File: src/rtl/delta_1st_compute.sv
// First-order regression delta over the cepstrum memory:
// d[t][k] = ((c[t+1]-c[t-1]) + 2*(c[t+2]-c[t-2])) / 10, frame indices clamped to the utterance.
module delta_1st_compute #(
    parameter int DATA_WIDTH  = 32,
    parameter int ADDR_WIDTH  = 10,
    parameter int NUM_CEP     = 13,
    parameter int NUM_FRAMES  = 49,
    parameter int SCALE       = 6554,
    parameter int SCALE_SHIFT = 16
) (
    input  logic                  clk,
    input  logic                  rst,
    input  logic                  start,
    output logic                  busy,
    output logic                  done,
    output logic                  rd_en,
    output logic [ADDR_WIDTH-1:0] rd_addr,
    input  logic [DATA_WIDTH-1:0] rd_data,
    output logic                  wr_en,
    output logic [ADDR_WIDTH-1:0] wr_addr,
    output logic [DATA_WIDTH-1:0] wr_data
);

    localparam int NW = DATA_WIDTH + 3;
    localparam int PW = NW + 33;

    localparam logic [ADDR_WIDTH-1:0] ZERO_A = {ADDR_WIDTH{1'b0}};
    localparam logic [ADDR_WIDTH-1:0] ONE_A  = ADDR_WIDTH'(1);
    localparam logic [ADDR_WIDTH-1:0] TWO_A  = ADDR_WIDTH'(2);
    localparam logic [ADDR_WIDTH-1:0] LAST_T = ADDR_WIDTH'(NUM_FRAMES - 1);
    localparam logic [ADDR_WIDTH-1:0] LAST_K = ADDR_WIDTH'(NUM_CEP - 1);
    localparam logic [ADDR_WIDTH-1:0] CEP_A  = ADDR_WIDTH'(NUM_CEP);
    localparam logic [ADDR_WIDTH:0]   LAST_E = {1'b0, LAST_T};
    localparam logic [ADDR_WIDTH:0]   ONE_E  = (ADDR_WIDTH + 1)'(1);
    localparam logic [ADDR_WIDTH:0]   TWO_E  = (ADDR_WIDTH + 1)'(2);

    localparam logic [31:0]          SCALE_U = 32'(SCALE);
    localparam logic signed [PW-1:0] SCALE_P = {{(NW + 1){1'b0}}, SCALE_U};
    localparam logic signed [PW-1:0] MAX_P   = {{(PW - DATA_WIDTH + 1){1'b0}}, {(DATA_WIDTH - 1){1'b1}}};
    localparam logic signed [PW-1:0] MIN_P   = {{(PW - DATA_WIDTH + 1){1'b1}}, {(DATA_WIDTH - 1){1'b0}}};
    localparam logic signed [DATA_WIDTH-1:0] MAX_D = {1'b0, {(DATA_WIDTH - 1){1'b1}}};
    localparam logic signed [DATA_WIDTH-1:0] MIN_D = {1'b1, {(DATA_WIDTH - 1){1'b0}}};

    typedef enum logic [3:0] {
        S_IDLE  = 4'd0,
        S_RD_M2 = 4'd1,
        S_RD_M1 = 4'd2,
        S_RD_P1 = 4'd3,
        S_RD_P2 = 4'd4,
        S_WAIT  = 4'd5,
        S_CALC  = 4'd6,
        S_MUL   = 4'd7,
        S_WRITE = 4'd8,
        S_NEXT  = 4'd9,
        S_DONE  = 4'd10
    } state_t;

    state_t state_r, state_s;

    logic [ADDR_WIDTH-1:0]        t_r, k_r;
    logic signed [DATA_WIDTH-1:0] m2_r, m1_r, p1_r, p2_r;
    logic signed [NW-1:0]         num_r;
    logic signed [DATA_WIDTH-1:0] result_r;

    logic [ADDR_WIDTH:0]          t_ext_s, up1_s, up2_s;
    logic [ADDR_WIDTH-1:0]        fm2_s, fm1_s, fp1_s, fp2_s, rd_frame_s;
    logic                         last_coef_s;
    logic signed [NW-1:0]         num_s;
    logic signed [PW-1:0]         num_p_s, prod_s, shifted_s;
    logic signed [DATA_WIDTH-1:0] sat_s;

    function automatic logic signed [NW-1:0] sext(input logic signed [DATA_WIDTH-1:0] v);
        return {{3{v[DATA_WIDTH-1]}}, v};
    endfunction

    assign last_coef_s = (t_r == LAST_T) && (k_r == LAST_K);

    // State register
    always_ff @(posedge clk or posedge rst) begin
        if (rst) begin
            state_r <= S_IDLE;
        end else begin
            state_r <= state_s;
        end
    end

    // Next-state decode; every read/compute step is a single cycle
    always_comb begin
        state_s = S_IDLE;
        case (state_r)
            S_IDLE:  begin
                if (start) begin
                    state_s = S_RD_M2;
                end else begin
                    state_s = S_IDLE;
                end
            end
            S_RD_M2: state_s = S_RD_M1;
            S_RD_M1: state_s = S_RD_P1;
            S_RD_P1: state_s = S_RD_P2;
            S_RD_P2: state_s = S_WAIT;
            S_WAIT:  state_s = S_CALC;
            S_CALC:  state_s = S_MUL;
            S_MUL:   state_s = S_WRITE;
            S_WRITE: state_s = S_NEXT;
            S_NEXT:  begin
                if (last_coef_s) begin
                    state_s = S_DONE;
                end else begin
                    state_s = S_RD_M2;
                end
            end
            S_DONE:  state_s = S_IDLE;
            default: state_s = S_IDLE;
        endcase
    end

    // Clamped neighbour frames; one extra bit keeps t+2 from wrapping
    always_comb begin
        t_ext_s = {1'b0, t_r};
        up1_s   = t_ext_s + ONE_E;
        up2_s   = t_ext_s + TWO_E;
        if (t_r >= TWO_A) begin
            fm2_s = t_r - TWO_A;
        end else begin
            fm2_s = ZERO_A;
        end
        if (t_r >= ONE_A) begin
            fm1_s = t_r - ONE_A;
        end else begin
            fm1_s = ZERO_A;
        end
        if (up1_s > LAST_E) begin
            fp1_s = LAST_T;
        end else begin
            fp1_s = up1_s[ADDR_WIDTH-1:0];
        end
        if (up2_s > LAST_E) begin
            fp2_s = LAST_T;
        end else begin
            fp2_s = up2_s[ADDR_WIDTH-1:0];
        end
    end

    // Numerator, scaled product and saturation to the output range
    always_comb begin
        num_s     = (sext(p1_r) - sext(m1_r)) + ((sext(p2_r) - sext(m2_r)) <<< 1);
        num_p_s   = {{33{num_r[NW-1]}}, num_r};
        prod_s    = num_p_s * SCALE_P;
        shifted_s = prod_s >>> SCALE_SHIFT;
        if (shifted_s > MAX_P) begin
            sat_s = MAX_D;
        end else if (shifted_s < MIN_P) begin
            sat_s = MIN_D;
        end else begin
            sat_s = shifted_s[DATA_WIDTH-1:0];
        end
    end

    // Indices, operand capture (data lands one cycle after its read) and result pipeline
    always_ff @(posedge clk or posedge rst) begin
        if (rst) begin
            t_r      <= ZERO_A;
            k_r      <= ZERO_A;
            m2_r     <= {DATA_WIDTH{1'b0}};
            m1_r     <= {DATA_WIDTH{1'b0}};
            p1_r     <= {DATA_WIDTH{1'b0}};
            p2_r     <= {DATA_WIDTH{1'b0}};
            num_r    <= {NW{1'b0}};
            result_r <= {DATA_WIDTH{1'b0}};
        end else begin
            case (state_r)
                S_IDLE: begin
                    if (start) begin
                        t_r <= ZERO_A;
                        k_r <= ZERO_A;
                    end
                end
                S_RD_M1: m2_r  <= rd_data;
                S_RD_P1: m1_r  <= rd_data;
                S_RD_P2: p1_r  <= rd_data;
                S_WAIT:  p2_r  <= rd_data;
                S_CALC:  num_r <= num_s;
                S_MUL:   result_r <= sat_s;
                S_NEXT: begin
                    if (!last_coef_s) begin
                        if (k_r == LAST_K) begin
                            k_r <= ZERO_A;
                            t_r <= t_r + ONE_A;
                        end else begin
                            k_r <= k_r + ONE_A;
                        end
                    end
                end
                default: begin
                end
            endcase
        end
    end

    // Read frame selected by the issuing state
    always_comb begin
        case (state_r)
            S_RD_M2: rd_frame_s = fm2_s;
            S_RD_M1: rd_frame_s = fm1_s;
            S_RD_P1: rd_frame_s = fp1_s;
            S_RD_P2: rd_frame_s = fp2_s;
            default: rd_frame_s = ZERO_A;
        endcase
    end

    // Strobes and addresses decoded from state; addresses are zero while idle
    always_comb begin
        busy    = (state_r != S_IDLE);
        done    = (state_r == S_DONE);
        rd_en   = (state_r == S_RD_M2) || (state_r == S_RD_M1) ||
                  (state_r == S_RD_P1) || (state_r == S_RD_P2);
        wr_en   = (state_r == S_WRITE);
        wr_data = result_r;
        if (rd_en) begin
            rd_addr = rd_frame_s * CEP_A + k_r;
        end else begin
            rd_addr = ZERO_A;
        end
        if (wr_en) begin
            wr_addr = t_r * CEP_A + k_r;
        end else begin
            wr_addr = ZERO_A;
        end
    end

endmodule

File: config.mk
export PLATFORM = ihp-sg13g2
export DESIGN_NAME = delta_1st_compute
export DESIGN_NICKNAME = d
export VERILOG_FILES = /design/src/rtl/delta_1st_compute.sv
export SDC_FILE = /design/constraint.sdc
export NUM_CORES = 1
export LEC_CHECK = 0
export ABC_CLOCK_PERIOD_IN_PS = 7300
export BUFFER_PORTS_ARGS = -buffer_cell sg13g2_buf_2
export CAP_MARGIN = 20
export CORE_MARGIN = 17
export CORE_UTILIZATION = 50
export DETAILED_ROUTE_END_ITERATION = 8
export GPL_ROUTABILITY_DRIVEN = 0
export MAX_ROUTING_LAYER = Metal4
export PLACE_DENSITY = 0.66
export SLEW_MARGIN = 20
export SYNTH_ARGS = -nofsm -noshare
export SYNTH_HDL_FRONTEND = slang
export SYNTH_SLANG_ARGS = --single-unit
File: constraint.sdc
create_clock -name clk -period 7.3 [get_ports clk]
set_clock_uncertainty 0.05 [all_clocks]
set_input_delay 1.825 -clock clk [delete_from_list [all_inputs] [get_ports clk]]
set_output_delay 1.825 -clock clk [all_outputs]
set_load 0.01 [all_outputs]
==> impl_metrics.json, run 1 <==
{
  "nNetsFinal": 4054,
  "global_route.overflow_total": 0,
  "hold_bufs_at_cts": 0,
  "mostFrequentLayoutCell": "sg13g2_o21ai_1",
  "drt-wirelength-per-cell_um": 23.33,
  "setup_ws_ps": 1582,
  "total_track_usage_pct": 13.55,
  "most-common-layout-cells": "sg13g2_o21ai_1 (482), sg13g2_xnor2_1 (432), sg13g2_nand2_1 (415)",
  "ys_ff_latch": 219,
  "fp-row-count": 82,
  "placedInstanceArea_um2": 48060,
  "syn-instance-count": 4091,
  "clk_pin_slew_worst_paths_ps": 20,
  "layout-drive-gt1-share_pct": 4.006,
  "worst-endpoint-arrival_ps": 3840,
  "worst_setup_slack_after_placement_ps": 1885,
  "die_w_um": 348.6,
  "drc": 0,
  "number_of_buffers_created_by_cts": 33,
  "synth.largest_area_cell": "sg13g2_dfrbpq_1",
  "detailed_place_hpwl_mm": 76.70,
  "synth.yosys.warnings": 1,
  "fin_crit_sh_pct": 78.32,
  "synth.avg_cell_area_um2": 12.09,
  "grt_first_pass_wirelength_mm": 151.4,
  "layout_min_cycle_time_ps": 5718,
  "tns_ps": 0,
  "length_in_cells_of_the_worst_reg_to_reg_path": 24,
  "i_o_pin_total": 91,
  "die_h_um": 348.6,
  "pin_count_of_the_biggest_net_entering_global_routing": 9,
  "tightestPinTransition_ps": 609.3,
  "final-hold-violation-count": 0,
  "die_area_um2": 121500,
  "tritoncts": "done",
  "yosysTopAreaCellShare_pct": 21.69,
  "maxSlewHeadroom_pct": 75.70,
  "synth_fp_nets": 4126,
  "antennaDiodeCount": 0,
  "sort_of_element_at_the_start_of_the_critical_path": "flip-flop",
  "well_tap_count": 0,
  "drv_fanout": 0,
  "dr_total_vias": 25630,
  "antenna_violating_nets_post_route": 0,
  "first_global_vias": 25410,
  "numPortBuffers": 90,
  "synth.distinct_cells": 38,
  "first_iter_violations": 1271,
  "post_synth_instance_area_um2": 49480,
  "htree_num_levels": 2,
  "grt_setup_unrepaired": "false",
  "hold_path_depth": 2,
  "cts_root_buffer": "sg13g2_buf_16",
  "postRouteWirelength_mm": 93.77,
  "min-delay-path-class": "reg2reg",
  "report.final.setup_viol": 0,
  "required_ps": 5430,
  "ys_seq_area_share_pct": 21.69,
  "status": "complete, no violations",
  "layout.cell_area.non_filler_um2": 49580,
  "seqCellArea_um2": 10730,
  "first_pass_iters": 5,
  "start_util_pct": 50.85,
  "synth.top_cells.by_area": "sg13g2_dfrbpq_1 (22%), sg13g2_xnor2_1 (13%), sg13g2_o21ai_1 (8.8%)",
  "pins_over_their_slew_limit": 0,
  "hold-worst-slack_ps": 227.6,
  "grt_antenna_before_repair": 0,
  "cts_repair_resize_count": 0,
  "critical_path.endpoint_type": "output port",
  "synth_ff_type": "sg13g2_dfrbpq_1",
  "design.core.area_um2": 97300,
  "worstSetupPathType": "reg2out",
  "worst_skew_pair.late_latency_ps": 260,
  "flow.area_growth_from_synthesis_pct": 0.2200,
  "vias_per_cell": 6.377,
  "clock_path_buffers": 3,
  "post-cts-setup-buffer-count": 0,
  "timing.max_cap.violations": 0,
  "clock-sinks": 219,
  "worstPathMaxFanout": 8,
  "area_occupied_by_multi_input_gates_um2": 33830,
  "timing.fmax_mhz": 174.9,
  "n_fill_cell": 5937
}
[sequential cells by signal, summed over array words and instances, names as in the netlist]
| signal | flops |
|---|---|
| state_r | 4 |
| m1_r | 32 |
| num_r | 35 |
| t_r | 10 |
| k_r | 10 |
| p1_r | 32 |
| wr_data | 32 |
| m2_r | 32 |
| p2_r | 32 |
[final cells by class]
type	count	area share (%)
Inverter	143	1.592
Clock buffer	34	3.066
Multi-Input combinational cell	3271	68.22
Sequential cell	219	21.64
Clock inverter	1	0.01464
Timing Repair Buffer	351	5.467
[per-stage QoR]
stage / util [%] / cells
after floorplan: - / 4091
after global placement: 49.39 / 3984
after detailed placement: 49.39 / 3984
after CTS: 50.96 / 4019
after global routing: 50.96 / 4019
final: 50.96 / 4019
[critical path, cell delays in order (launching register included)]
cell and delay (ps):
sg13g2_dfrbpq_1 220, sg13g2_nor4_1 260, sg13g2_nand3_1 210, sg13g2_nand2b_1 140
sg13g2_o21ai_1 280, sg13g2_and2_1 210, sg13g2_nand2_1 70, sg13g2_mux4_1 290
sg13g2_buf_1 160, sg13g2_nand2b_1 170, sg13g2_a22oi_1 120, sg13g2_nor3_1 100
sg13g2_nor2_1 90, sg13g2_nor2_1 60, sg13g2_nor2_1 60, sg13g2_a21oi_1 90
sg13g2_a21oi_1 150, sg13g2_a21o_1 140, sg13g2_o21ai_1 80, sg13g2_nand2b_1 60
sg13g2_and2_1 140, sg13g2_nand2_1 70, sg13g2_a21o_1 120, sg13g2_nand3_1 50
sg13g2_nand3_1 80, sg13g2_o21ai_1 50, sg13g2_buf_2 100
[cell usage after synthesis (all sizes together), types with 91 or more instances]
library cell / number
a22oi: 91
a21oi: 294
xnor2: 432
nand2b: 160
mux2: 128
nand3: 102
xor2: 126
nand2: 416
inv: 143
nor2b: 151
nor2: 380
o21ai: 482
dfrbpq: 219
buf: 458
[path summary, 6_finish.rpt]
check / start / to / slack, ps
worst max-delay path: t_r[1]$_DFFE_PP0P_ / rd_addr[9] / 1580
max in group asynchronous: rst / m1_r[27]$_DFFE_PP0P_ / 4090
worst min-delay path: wr_data[30]$_DFFE_PP0P_ / wr_data[30]$_DFFE_PP0P_ / 230
worst min register to register: wr_data[30]$_DFFE_PP0P_ / wr_data[30]$_DFFE_PP0P_ / 230
worst max register to register: p2_r[3]$_DFFE_PP0P_ / num_r[31]$_DFFE_PP0P_ / 2540
min in group asynchronous: rst / m1_r[2]$_DFFE_PP0P_ / 1830
[logic make-up (layout without fill, tap and decap cells)]
logic type | count (synthesis) | count (layout) | synth area share (%)
flops | 219 | 219 | 21.69
xor+xnor | 558 | 558 | 16.37
mux | 129 | 129 | 4.771
simple gates | 1591 | 1591 | 27.42
buf+inv | 601 | 529 | 9.943
compound gates | 993 | 993 | 19.81
[metal layers]
metal   vias up  routed length, um  track usage, %
Metal1    13580                  -               -
Metal2    11660              46780           22.44
Metal3      385              45020           17.22
Metal4        0               1959         0.04850
Metal5        -                  0               -
Power of run 1 is left out: the tool's default activity adds up to more than one toggle a clock period on the data nets, which glitch-free logic cannot reach.
==> run 2, diff against run 1 <==
- ABC_AREA: default -> 1
- ABC_CLOCK_PERIOD_IN_PS: 7300 -> 5300
- PLACE_DENSITY: 0.66 -> 0.67
- clock period: 7.3 -> 5.3 ns (I/O delays scaled with it)
==> run 2 against run 1 <==
  * Setup slack worse by 1300 ps
  * Critical path type unchanged
  * Sequential cell count unchanged
  * Register-to-register slack lost 1300 ps
  * Via count fell by 22%
  * Critical endpoint unchanged
  * Highest routed layer unchanged
==> impl_metrics.json, run 2 <==
{
  "status": "complete, no violations",
  "cts_root_buffer": "sg13g2_buf_16",
  "synth.avg_cell_area_um2": 11.92,
  "ys_seq_area_share_pct": 27.49,
  "postRouteWirelength_mm": 69.77,
  "sort_of_element_at_the_start_of_the_critical_path": "flip-flop",
  "detailed_place_hpwl_mm": 57.50,
  "tritoncts": "done",
  "hold_bufs_at_cts": 0,
  "first_global_vias": 20220,
  "drt-wirelength-per-cell_um": 20.54,
  "maxSlewHeadroom_pct": 71.36,
  "pin_count_of_the_biggest_net_entering_global_routing": 9,
  "worstPathMaxFanout": 6,
  "critPathBufInv": 3,
  "global_route.overflow_total": 0,
  "well_tap_count": 0,
  "design.core.area_um2": 76950,
  "worst_skew_pair.late_latency_ps": 260,
  "mostFrequentLayoutCell": "sg13g2_nand2_1",
  "tns_ps": 0,
  "min-delay-path-class": "reg2reg",
  "largest_register_ff_count": 35,
  "n_fill_cell": 4621,
  "flow.area_growth_from_synthesis_pct": 5.007,
  "die_w_um": 313.4,
  "synth_fp_nets": 3308,
  "fp-row-count": 73,
  "first_pass_iters": 5,
  "antenna_violating_nets_post_route": 0,
  "layout-drive-gt1-share_pct": 7.686,
  "post_synth_most_frequent_cells": "sg13g2_nand2_1 (516), sg13g2_xnor2_1 (372), sg13g2_nor2_1 (365), sg13g2_inv_1 (355), sg13g2_a21oi_1 (293)",
  "nNetsFinal": 3432,
  "first_iter_violations": 933,
  "worst_path_dominant_cell_family": "simple AND/OR/NAND/NOR gates",
  "clk_pin_slew_worst_paths_ps": 30,
  "i_o_pin_total": 91,
  "ys_ff_latch": 219,
  "die_area_um2": 98200,
  "layout_min_cycle_time_ps": 4982,
  "antennaDiodeCount": 0,
  "clock_path_buffers": 3,
  "dr_total_vias": 19920,
  "tightestPinTransition_ps": 718.2,
  "drc": 0,
  "numPortBuffers": 90,
  "pins_over_their_slew_limit": 0,
  "synth.yosys.warnings": 1,
  "synth.distinct_cells": 35,
  "crit_path_top_delay_cell": "sg13g2_dfrbpq_2",
  "grt_antenna_before_repair": 0,
  "cpPeakStageDelay_ps": 220,
  "number_of_buffers_created_by_cts": 33,
  "grt_first_pass_wirelength_mm": 115.7,
  "critical-path-top-cell-by-count": "sg13g2_nand2_1",
  "critical_path.endpoint_type": "output port",
  "clock-sinks": 219,
  "start_util_pct": 50.71,
  "fin_crit_sh_pct": 94.00,
  "worst-endpoint-arrival_ps": 3610,
  "most-common-layout-cells": "sg13g2_nand2_1 (511), sg13g2_xnor2_1 (372), sg13g2_nor2_1 (363)",
  "required_ps": 3920,
  "largest_register": "num_r",
  "yosysMostFrequentCell": "sg13g2_nand2_1",
  "report.final.setup_viol": 0,
  "syn-instance-count": 3273,
  "final-hold-violation-count": 0,
  "die_h_um": 313.4,
  "vias_per_cell": 5.865,
  "timing.max_cap.violations": 0,
  "timing.fmax_mhz": 200.7,
  "synth.top_cells.by_area": "sg13g2_dfrbpq_1 (27%), sg13g2_xnor2_1 (14%), sg13g2_nand2_1 (9.6%)",
  "worstSetupPathType": "reg2out",
  "yosysTopAreaCellShare_pct": 27.49,
  "total_track_usage_pct": 12.82,
  "drv_fanout": 0,
  "synth.largest_area_cell": "sg13g2_dfrbpq_1",
  "post_synth_instance_area_um2": 39030,
  "htree_num_levels": 2,
  "synth_ff_type": "sg13g2_dfrbpq_1"
}
[run 2: cell count changes after synthesis, sizes merged, moves of 34 or more]
cell	delta
or2	-57
xnor2	-60
and2	-69
nor3	-51
a22oi	-73
a21o	-53
nor2b	-34
o21ai	-208
nand2b	-51
inv	+228
a221oi	-47
buf	-310
nand2	+178
mux2	-128
[run 2: per-layer routing]
metal | GRT usage [%] | wire length (um) | up-vias
Metal5 | - | 0 | -
Metal4 | 0.07373 | 2128 | 0
Metal3 | 16.00 | 32610 | 369
Metal2 | 21.57 | 35020 | 8873
Metal1 | - | - | 10680
[run 2: stage by stage]
step,utilization (%),hold slack (ps),setup slack (ps),instances,instance area [um^2]
floorplan,-,217.9,9.500,3273,39030
global placement,50.97,228.6,384.7,3341,39220
detailed placement,50.97,231.3,226.4,3341,39220
CTS,53.02,239.6,58.58,3379,40800
global route,53.25,252.2,-38.23,3396,40980
finish,53.25,237.3,318.1,3396,40980
[run 2: cell type report]
| class | count | area, um^2 | share of cell area [%] |
|---|---|---|---|
| Clock buffer | 34 | 1542 | 3.763 |
| Multi-Input combinational cell | 2535 | 24740 | 60.36 |
| Inverter | 371 | 2070 | 5.052 |
| Sequential cell | 219 | 10730 | 26.19 |
| Timing Repair Buffer | 237 | 1896 | 4.627 |
[run 2: tightest hold or removal path: cells and delay by family (launching register included)]
| family | cells | cell delay (ps) |
|---|---|---|
| flip-flops | 1 | 170 |
| AND/OR/NAND/NOR | 1 | 40 |
| AO/OA/AOI/OAI | 1 | 40 |
[run 2: worst paths after layout]
path,depth (start not counted),from,endpoint,slack [ps]
worst max-delay path,31,t_r[1]$_DFFE_PP0P_,rd_addr[9],320
worst min register to register,2,p2_r[21]$_DFFE_PP0P_,p2_r[21]$_DFFE_PP0P_,240
worst max register to register,33,num_r[2]$_DFFE_PP0P_,wr_data[30]$_DFFE_PP0P_,1290
min in group asynchronous,2,rst,wr_data[29]$_DFFE_PP0P_,1500
worst min-delay path,2,p2_r[21]$_DFFE_PP0P_,p2_r[21]$_DFFE_PP0P_,240
max in group asynchronous,7,rst,m2_r[30]$_DFFE_PP0P_,2600
[run 2: kinds of logic after synthesis]
logic type / count (synthesis) / synth area share, %
and+or+nand+nor: 1393 / 28.97
AOI/OAI and AO/OA: 616 / 14.74
xor gates and xnor gates: 526 / 19.56
buffers and inverters: 519 / 9.238
DFF: 219 / 27.49
[run 2: timing repair]
action                     4_1_cts  5_1_grt
setup endpoints to repair        1        4
resized for setup                1       17
setup buffers                    4       17
hold endpoints to repair         0        0
pin swaps                        2       10
Power of run 2 is left out for the same reason.
==> run 3, diff against run 2 <==
- CORE_ASPECT_RATIO: default -> 0.9
- HOLD_SLACK_MARGIN: default -> 0.03
==> run 3 against run 2 <==
  * Fmax is 0.66% higher
  * Global-route usage grew 0.20 points
  * Count of clock-buffer cells in the layout unchanged
  * Critical path depth up 6
  * Sequential cell count unchanged
  * Critical path type unchanged
  * Critical endpoint unchanged
  * Largest cell class unchanged
==> impl_metrics.json, run 3 (synthesized netlist as in run 2, its figures left out) <==
{
  "status": "complete, no violations",
  "sort_of_element_at_the_start_of_the_critical_path": "flip-flop",
  "worst_path_dominant_cell_family": "simple AND/OR/NAND/NOR gates",
  "report.final.setup_viol": 0,
  "length_in_cells_of_the_worst_reg_to_reg_path": 33,
  "number_of_buffers_created_by_cts": 33,
  "htree_num_levels": 2,
  "final-hold-violation-count": 0,
  "timing.fmax_mhz": 202.0,
  "timing.reg2reg.setup_slack_ps": 1360,
  "drv_fanout": 0,
  "pin_count_of_the_biggest_net_entering_global_routing": 9,
  "pins_over_their_slew_limit": 0,
  "nNetsFinal": 3430,
  "mostFrequentLayoutCell": "sg13g2_nand2_1",
  "r2r-end": "wr_data[28]$_DFFE_PP0P_",
  "first_pass_iters": 5,
  "tns_ps": 0,
  "vias_per_cell": 5.872,
  "holdPathEnd": "p2_r[11]$_DFFE_PP0P_",
  "start_util_pct": 50.94,
  "clock_path_buffers": 3,
  "antennaDiodeCount": 0,
  "largest_register_ff_count": 35,
  "global_route.overflow_total": 0,
  "die_area_um2": 98230,
  "n_fill_cell": 4627,
  "die_h_um": 299.0,
  "largest_register": "num_r",
  "design.core.area_um2": 76620,
  "tritoncts": "done",
  "grt_first_pass_wirelength_mm": 117.7,
  "tightestPinTransition_ps": 682.9,
  "die_w_um": 328.5,
  "required_ps": 3920,
  "detailed_place_hpwl_mm": 59.06,
  "postRouteWirelength_mm": 71.30,
  "first_iter_violations": 857,
  "layout_min_cycle_time_ps": 4949,
  "timing.max_cap.violations": 0,
  "cts_root_buffer": "sg13g2_buf_16",
  "dr_total_vias": 19930,
  "most-common-layout-cells": "sg13g2_nand2_1 (510), sg13g2_xnor2_1 (372), sg13g2_nor2_1 (363)",
  "cp.depth": 37,
  "critPathBufInv": 7,
  "flow.area_growth_from_synthesis_pct": 4.928,
  "antenna_violating_nets_post_route": 0,
  "worst_skew_pair.late_latency_ps": 260,
  "fp-row-count": 69,
  "crit_path_top_delay_cell": "sg13g2_dfrbpq_1",
  "worstSetupPathType": "reg2out",
  "first_global_vias": 20460,
  "drc": 0,
  "min_from": "p2_r[11]$_DFFE_PP0P_",
  "hold_path_depth": 2,
  "reg2reg_from": "num_r[2]$_DFFE_PP0P_",
  "numPortBuffers": 90,
  "clock-sinks": 219,
  "well_tap_count": 0,
  "layout-drive-gt1-share_pct": 7.454,
  "startpoint": "t_r[1]$_DFFE_PP0P_",
  "cpPeakStageDelay_ps": 230,
  "fin_crit_sh_pct": 93.38,
  "worst-endpoint-arrival_ps": 3570,
  "total_track_usage_pct": 13.02,
  "critical-path-top-cell-by-count": "sg13g2_nor2_2",
  "seqCellArea_um2": 10730,
  "clk_pin_slew_worst_paths_ps": 30,
  "maxSlewHeadroom_pct": 72.76,
  "area_occupied_by_multi_input_gates_um2": 24740,
  "grt_antenna_before_repair": 0,
  "i_o_pin_total": 91,
  "worstPathMaxFanout": 5,
  "drt-wirelength-per-cell_um": 21.01,
  "critical_path.endpoint_type": "output port",
  "min-delay-path-class": "reg2reg"
}
==> run 3: worst reg2reg max path: cells and delay by family (launching register included) <==
family / cells / stage delay (ps)
xor+xnor: 6 / 840
flops: 1 / 180
simple gates: 19 / 1680
buf+inv: 2 / 210
compound gates: 6 / 840
==> run 3: metrics by stage <==
step | hold slack (ps) | utilization [%] | instances | cell area (um^2) | worst slack, ps
2_1_floorplan | 217.9 | - | 3273 | 39030 | 9.500
3_3_place_gp | 229.8 | 51.19 | 3341 | 39220 | 467.3
3_5_place_dp | 231.2 | 51.19 | 3341 | 39220 | 312.4
4_1_cts | 238.8 | 53.21 | 3376 | 40770 | 64.59
5_1_grt | 244.2 | 53.45 | 3394 | 40950 | -22.79
6_report | 236.3 | 53.45 | 3394 | 40950 | 350.7
==> run 3: worst max path at each step <==
stage / end / slack, ps
detailed placement: rd_addr[9] / 310
floorplan: k_r[0]$_DFFE_PP0P_ / 10
finish: rd_addr[9] / 350
global route: rd_addr[9] / -20
global placement: rd_addr[9] / 470
CTS: rd_addr[9] / 60
==> run 3: per-layer routing <==
metal / global-route usage (%) / routed length, um
Metal4: 0.08630 / 1926
Metal2: 20.91 / 34570
Metal3: 17.05 / 34810
Metal5: - / 0
==> run 3: what timing repair did <==
| action | CTS | global route |
|---|---|---|
| hold buffers | 0 | 0 |
| pin swaps | 1 | 11 |
| endpoints found under the setup margin | 1 | 4 |
| endpoints found under the hold margin | 0 | 0 |
| resized for setup | 0 | 13 |
| setup buffers | 1 | 18 |
==> run 3: cell type report <==
class	instances	share of cell area, %
Multi-Input combinational cell	2535	60.41
Sequential cell	219	26.21
Inverter	371	5.056
Timing Repair Buffer	235	4.564
Clock buffer	34	3.766
Power of run 3 is left out for the same reason.
